### src/rtl/serial_subtractor.sv
// Multi-cycle subtractor: computes a - b - bin one SLICE_W-bit slice per clock,
// LSB slice first, with the inter-slice carry held in a 1-bit register.
module serial_subtractor #(
    parameter int WIDTH   = 32,
    parameter int SLICE_W = 8
) (
    input  logic             clk,
    input  logic             rst,
    input  logic             start,
    input  logic [WIDTH-1:0] a,
    input  logic [WIDTH-1:0] b,
    input  logic             bin,
    output logic [WIDTH-1:0] diff,
    output logic             bout,
    output logic             overflow,
    output logic             busy,
    output logic             done
);

    localparam int N     = WIDTH / SLICE_W;
    localparam int CNT_W = (N > 1) ? $clog2(N) : 1;
    localparam logic [CNT_W-1:0] LAST = CNT_W'(N - 1);

    typedef enum logic [1:0] {
        IDLE,
        CALC,
        DONE
    } state_t;

    state_t state, state_next;

    logic [CNT_W-1:0] cnt;
    logic             carry;
    logic [WIDTH-1:0] a_q;
    logic [WIDTH-1:0] b_q;
    logic [WIDTH-1:0] acc;
    logic [WIDTH-1:0] acc_next;
    logic [SLICE_W:0] slice_sum;
    logic             last_slice;
    int               slice_base;

    assign last_slice = (cnt == LAST);

    // Subtraction as a + ~b + carry; the top bit of slice_sum is the carry into the next slice.
    always_comb begin
        slice_base = int'(cnt) * SLICE_W;
        slice_sum  = {1'b0, a_q[slice_base +: SLICE_W]}
                   + {1'b0, ~b_q[slice_base +: SLICE_W]}
                   + {{SLICE_W{1'b0}}, carry};
        acc_next   = acc;
        acc_next[slice_base +: SLICE_W] = slice_sum[SLICE_W-1:0];
    end

    always_ff @(posedge clk) begin
        if (rst) begin
            state <= IDLE;
        end else begin
            state <= state_next;
        end
    end

    always_comb begin
        state_next = state;
        case (state)
            IDLE:    state_next = start ? CALC : IDLE;
            CALC:    state_next = last_slice ? DONE : CALC;
            DONE:    state_next = start ? CALC : IDLE;
            default: state_next = IDLE;
        endcase
    end

    always_comb begin
        busy = 1'b0;
        done = 1'b0;
        case (state)
            CALC:    busy = 1'b1;
            DONE:    done = 1'b1;
            default: begin
                busy = 1'b0;
                done = 1'b0;
            end
        endcase
    end

    // Results are only published on the final slice edge so diff never shows partial values.
    always_ff @(posedge clk) begin
        if (rst) begin
            cnt      <= '0;
            carry    <= 1'b0;
            a_q      <= '0;
            b_q      <= '0;
            acc      <= '0;
            diff     <= '0;
            bout     <= 1'b0;
            overflow <= 1'b0;
        end else begin
            case (state)
                IDLE, DONE: begin
                    if (start) begin
                        a_q   <= a;
                        b_q   <= b;
                        carry <= ~bin;
                        cnt   <= '0;
                        acc   <= '0;
                    end
                end
                CALC: begin
                    acc   <= acc_next;
                    carry <= slice_sum[SLICE_W];
                    cnt   <= cnt + 1'b1;
                    if (last_slice) begin
                        diff     <= acc_next;
                        bout     <= ~slice_sum[SLICE_W];
                        overflow <= (a_q[WIDTH-1] != b_q[WIDTH-1]) &&
                                    (slice_sum[SLICE_W-1] != a_q[WIDTH-1]);
                    end
                end
                default: begin
                    cnt <= '0;
                end
            endcase
        end
    end

endmodule

### config.mk
export PLATFORM = ihp-sg13g2
export DESIGN_NAME = serial_subtractor
export DESIGN_NICKNAME = d
export VERILOG_FILES = /design/src/rtl/serial_subtractor.sv
export SDC_FILE = /design/constraint.sdc
export NUM_CORES = 1
export LEC_CHECK = 0
export ABC_CLOCK_PERIOD_IN_PS = 1600
export BUFFER_PORTS_ARGS = -buffer_cell sg13g2_buf_2
export CAP_MARGIN = 10
export CORE_AREA = 22 22 136 252
export CTS_BUF_LIST = sg13g2_buf_16
export DETAILED_ROUTE_END_ITERATION = 8
export DIE_AREA = 0 0 158 274
export PLACE_DENSITY_LB_ADDON = 0.05
export SLEW_MARGIN = 20
export SYNTH_ARGS = -nofsm -noshare
export SYNTH_HDL_FRONTEND = slang
export SYNTH_SLANG_ARGS = --single-unit
export TNS_END_PERCENT = 100
### constraint.sdc
create_clock -name clk -period 1.6 [get_ports clk]
set_input_delay 0.24 -clock clk [delete_from_list [all_inputs] [get_ports clk]]
set_output_delay 0.24 -clock clk [all_outputs]
set_load 0.05 [all_outputs]
==> out/metrics.cfg, run 1 <==
[die]
core-area_um2 = 25800
rows = 60
die_x_um = 158
taps = 0
ios = 104
die_h_um = 274
die-area_um2 = 43300
start_util_pct = 44.5

[cts]
clock-root-buffer = buf_16
hold_buffers = 0
clkTransAtPathRegs_ns = 0.02
cts_tree = built
clock_latency_ns = 0.29
cts.sinks = 127
htreeDepth = 5
clock_path_buffers = 3
cts_buffers = 49

[sta]
relSlewSlack_pct = 89.4
timing_hold_violations_final = 0
fin_ws_ns = -0.0590
worstMarginPinSlew_ns = 0.265
finalSetupViolCount = 15
fin_crit_ns = 1.66
fmax_mhz = 603
final.setup.tns_ns = -0.199
clock_skew_ns = 0.0114
fanout_violations = 1
rsz0062_at_grt = true
final_max_slew_viol_count = 0
period_share_pct = 104

[synthesis]
netlist_area_um2 = 11500
syn_inst = 682
synthFlopType = dfrbpq_1
synth_area_leaders = dfrbpq_1 (54%), nand2_1 (14%), a21oi_1 (10%)
yosysTopAreaCell = dfrbpq_1
synth_cell_types = 36
synth_seq_area_share_pct = 54.2
ys_ff_latch = 127
synth_top_area_share_pct = 54.2
yosys_warnings = 1
avgSynthCellArea_um2 = 16.8

[drt]
routed_wl_um = 25900
drc = 0
postRouteAntennaNets = 0
drtPass1Iterations = 4
num_vias = 5581
routedWlPerCell_um = 25.3
drt_iter0_drc = 311
vias_per_cell = 5.46

[worst_setup_path]
critPathLaunchType = register
crit_chain = buf_8 -> mux4_1 -> nor2b_2 -> nor3_1 -> o21ai_1 -> nand3b_1 -> a21o_1 -> nand3_1 -> a21oi_2
endpoint_kind = register
worstPathArrival_ns = 1.82
critPathSlowestCell = mux4_1
critical-path-max-stage-delay_ns = 0.25
crit_type = register to register
required_ns = 1.76
cp.buffers_inverters = 1
cp_top_family = simple AND/OR/NAND/NOR gates
cp_max_fo = 7

[global_route]
gr-usage-all-layers_pct = 8.28
antenna_found_initial = 0
grt_pass1_wl_um = 39700
first_global_vias = 5797
overflow = 0
grt_start_max_net_pins = 17

[layout]
n_antenna_cell = 0
layout-drive-gt1-share_pct = 22.0
n_fill_cell = 1312
utilization_pct = 62.9
area_growth_pct = 41.2
nets = 1091

[status]
status = finished with violations
violations = max-fanout violations, negative setup slack

[power]
p_per_area_nw_per_um2 = 694
vdd_drop_max_uv = 15100
power_leakage_nw = 719

[place]
globalplace.congestion = 0.539
dpl.hpwl_um = 20500
numPortBuffers = 103

[run]
max-cap-violations = 0

[min_path]
hold_path.class = input port to register

[cell usage after synthesis (all sizes together) (2+ instances only)]
master and n:
nand3b 2, nand2 219, mux4 17, nand2b 16, mux2 4, inv 6, o21ai 12, nor2b 12
xor2 3, nand3 32, dfrbpq 127, nor3 8, and2 10, xnor2 4, nor2 15, or2 4
a21oi 128, buf 55
[routing by layer]
metal | routed length (um) | vias to the layer above | GRT usage, %
Metal5 | 0 | - | 0
Metal4 | 1540 | 0 | 0.639
Metal3 | 9690 | 123 | 10.9
Metal2 | 14600 | 2494 | 22.8
Metal1 | - | 2964 | -
[power by group]
part | switching, mW | internal, mW
sequential | 0.0526 | 4.47
clock | 1.45 | 4.43
combinational | 0.477 | 0.391
[cell usage in the layout (no fill, tap or decap), types with 2 or more instances in the layout]
cell type	instances
a21oi_1	112
a21oi_2	16
and2_1	10
buf_1	83
buf_16	49
buf_2	122
buf_4	5
buf_8	9
dfrbpq_1	126
inv_1	6
mux2_1	3
mux4_1	17
nand2_1	206
nand2_2	13
nand2b_1	15
nand3_1	32
nand3b_1	2
nor2_1	13
nor2_2	2
nor2b_1	7
nor2b_2	5
nor3_1	8
o21ai_1	12
or2_1	4
tiehi	127
xnor2_1	4
xor2_1	3
[area by class of cell]
class	count	area, um^2	share of cell area, %
multi-input combinational	493	4820	29.7
sequential	127	6220	38.4
tie	127	922	5.68
inverter	6	34.5	0.213
clock buffer	49	2220	13.7
clock inverter	1	5.44	0.0336
timing repair buffer	219	1990	12.3
[worst min-delay path: stages]
cell and delay (ns):
buf_2 0.06, nand2_1 0.03, a21oi_1 0.05
[metrics by stage]
stage,total power [mW],worst slack [ns],hold WS [ns],instances,cell area (um^2)
detailed placement,5.34,-0.104,0.285,957,13700
finish,11.3,-0.0590,0.128,1022,16200
global placement,5.33,-0.0748,0.283,957,13700
global route,11.6,-0.181,0.102,1022,16200
floorplan,5.03,0.0501,0.273,808,12400
CTS,11.3,-0.0618,0.108,1018,16100
[path summary, 6_finish.rpt]
check	slack, ns	to	cells past startpoint	from
setup / recovery	-0.06	acc[21]	9	cnt[0]
hold / removal	0.13	b_q[15]	3	b[15]
setup reg to reg	-0.06	acc[21]	9	cnt[0]
hold reg to reg	0.29	diff[15]	2	acc[15]
[flip-flops by register name, indices dropped and copies added (netlist names)]
name,count
b_q,32
acc,24
diff,32
carry,1
cnt,2
state,2
bout,1
overflow,1
a_q,32
[cell families after synthesis]
family / count (synthesis) / share of synthesized area, %
compound gates: 143 / 11.4
xor+xnor: 7 / 0.885
other cells: 1 / 0.0632
flops: 127 / 54.2
buf+inv: 61 / 5.03
simple gates: 322 / 22.1
mux: 21 / 6.29
[what timing repair did]
action | in CTS | in global routing
pin swaps | 10 | 11
gates resized for setup | 7 | 31
setup buffers | 11 | 5
gates cloned | 0 | 0
setup endpoints to repair | 10 | 27
hold endpoints to repair | 0 | 0
(Power assumes the default switching activity.)
==> run 2: changes to the inputs <==
--- a/config.mk
+++ b/config.mk
@@ -13,6 +13,7 @@
 export DETAILED_ROUTE_END_ITERATION = 8
 export DIE_AREA = 0 0 158 274
 export PLACE_DENSITY_LB_ADDON = 0.05
+export SKIP_LAST_GASP = 1
 export SLEW_MARGIN = 20
 export SYNTH_ARGS = -nofsm -noshare
 export SYNTH_HDL_FRONTEND = slang
==> run 2 against run 1 <==
Net effect:
- the flow still finishes with violations (max-fanout violations, negative setup slack)
- wire length is essentially flat
- combinational power is essentially flat
- clock skew is essentially flat
- utilization is essentially flat
- clock power is essentially flat
- total power is essentially flat
- final area is essentially flat
- hold slack is the same
- critical path depth is the same
- clock-buffer cell count is the same
- register-to-register slack is essentially flat
- sequential share of layout area is essentially flat
==> out/metrics.cfg, run 2 (synthesis results as in run 1) <==
[drt]
drc = 0
num_vias = 5597
vias_per_cell = 5.48
routedWlPerCell_um = 25.3
routed_wl_um = 25900
drtPass1Iterations = 4
drt_iter0_drc = 304
postRouteAntennaNets = 0

[min_path]
hold_path_depth = 3
min-delay-start = b[15]
hold_path.class = input port to register
worstHoldEndpoint = b_q[15]

[power]
vdd_drop_max_uv = 15100
power_leakage_nw = 719
power.total_mw = 11.3
p_per_area_nw_per_um2 = 695

[layout]
utilization_pct = 62.8
n_antenna_cell = 0
final_cells = 1022
reg_top3 = a_q: 32 flops, b_q: 32 flops, diff: 32 flops
final_cell_mix = nand2_1 (206), tiehi (127), dfrbpq_1 (126), buf_2 (122), a21oi_1 (113)
nets = 1091
final_common_cell = nand2_1
layout-drive-gt1-share_pct = 21.9
area_growth_pct = 41.2

[place]
dpl.hpwl_um = 20500
dp.cells = 957
globalplace.congestion = 0.539
numPortBuffers = 103

[die]
rows = 60
start_util_pct = 44.5
taps = 0
die-area_um2 = 43300
core-area_um2 = 25800
ios = 104
die_h_um = 274
die_x_um = 158

[worst_setup_path]
cp_max_fo = 7
crit_type = register to register
ff2ff_setup_slack_ns = -0.07
required_ns = 1.76
reg2reg_depth = 9
critPathLaunchType = register
worstPathArrival_ns = 1.82
timing.rr.end = acc[21]
endpoint_kind = register
reg2reg_from = cnt[1]

[status]
violations = max-fanout violations, negative setup slack
status = finished with violations

[cts]
clkTransAtPathRegs_ns = 0.02
cts.sinks = 127
htreeDepth = 5
clock_path_buffers = 3
cts_buffers = 49
cts_tree = built
clock_latency_ns = 0.29
clock-root-buffer = buf_16

[global_route]
overflow = 0
grt_start_max_net_pins = 17
first_global_vias = 5797
antenna_found_initial = 0
grt_pass1_wl_um = 39700
gr-usage-all-layers_pct = 8.28

[sta]
finalSetupViolCount = 15
rsz0062_at_grt = true
relSlewSlack_pct = 89.4
clock_skew_ns = 0.0115
fmax_mhz = 600
worstMarginPinSlew_ns = 0.266
final_max_slew_viol_count = 0
period_share_pct = 104
timing_hold_violations_final = 0
fin_ws_ns = -0.0659
fin_crit_ns = 1.67
fanout_violations = 1

[run]
max-cap-violations = 0

## run 2: changes by cell type in the layout (fill, tap and decap cells not counted)
| cell | previous run | this run |
|---|---|---|
| a21oi_2 | 16 | 15 |
| a21oi_1 | 112 | 113 |
## run 2: layer usage
layer	track usage, %	routed length, um	vias to the layer above
Metal2	22.8	14500	2501
Metal3	10.9	9700	133
Metal5	0	0	-
Metal4	0.639	1600	0
Metal1	-	-	2963
## run 2: worst max-delay path by stage
stage	endpoint	from	depth (start not counted)
2_1_floorplan	diff[31]	cnt[0]	11
3_3_place_gp	acc[21]	cnt[0]	9
3_5_place_dp	acc[21]	cnt[0]	9
4_1_cts	acc[21]	cnt[1]	9
5_1_grt	acc[21]	cnt[1]	10
6_report	acc[21]	cnt[1]	9
## run 2: per-stage QoR
| stage | hold slack (ns) | setup slack, ns | setup TNS [ns] | instance area (um^2) |
|---|---|---|---|---|
| after detailed placement | 0.285 | -0.104 | -0.568 | 13700 |
| after CTS | 0.108 | -0.0618 | -0.152 | 16100 |
| after global routing | 0.102 | -0.181 | -2.69 | 16200 |
| final | 0.128 | -0.0659 | -0.238 | 16200 |
| after floorplan | 0.273 | 0.0501 | 0 | 12400 |
| after global placement | 0.283 | -0.0748 | -0.317 | 13700 |
## run 2: power by group
part | switching, mW | total [mW] | internal, mW
clock network | 1.45 | 5.87 | 4.43
registers | 0.0525 | 4.52 | 4.47
logic | 0.474 | 0.865 | 0.391
total | 1.97 | 11.3 | 9.29
## run 2: cell type report
type / count / area, um^2
fillers: 1313 / 9590
repair buffers: 219 / 1990
clock buffers: 49 / 2220
multi-input cells: 493 / 4810
inverters: 6 / 34.5
flip-flops and latches: 127 / 6220
clock inverters: 1 / 5.44
tie cells: 127 / 922
## run 2: repair_timing
action                                  CTS  global route
pin swaps                                10            11
resized for setup                         7            30
hold buffers                              0             0
endpoints found under the setup margin   10            27
setup buffers                            11             5
## run 2: worst max-delay path, cell delays in order, from the launching register on
cell      delay (ns)
dfrbpq_1        0.18
buf_8           0.09
mux4_1          0.27
nor2b_2         0.11
or4_1           0.22
o21ai_1         0.10
nand3b_1        0.14
nand3_1         0.13
nand3_1         0.19
a21oi_2         0.10
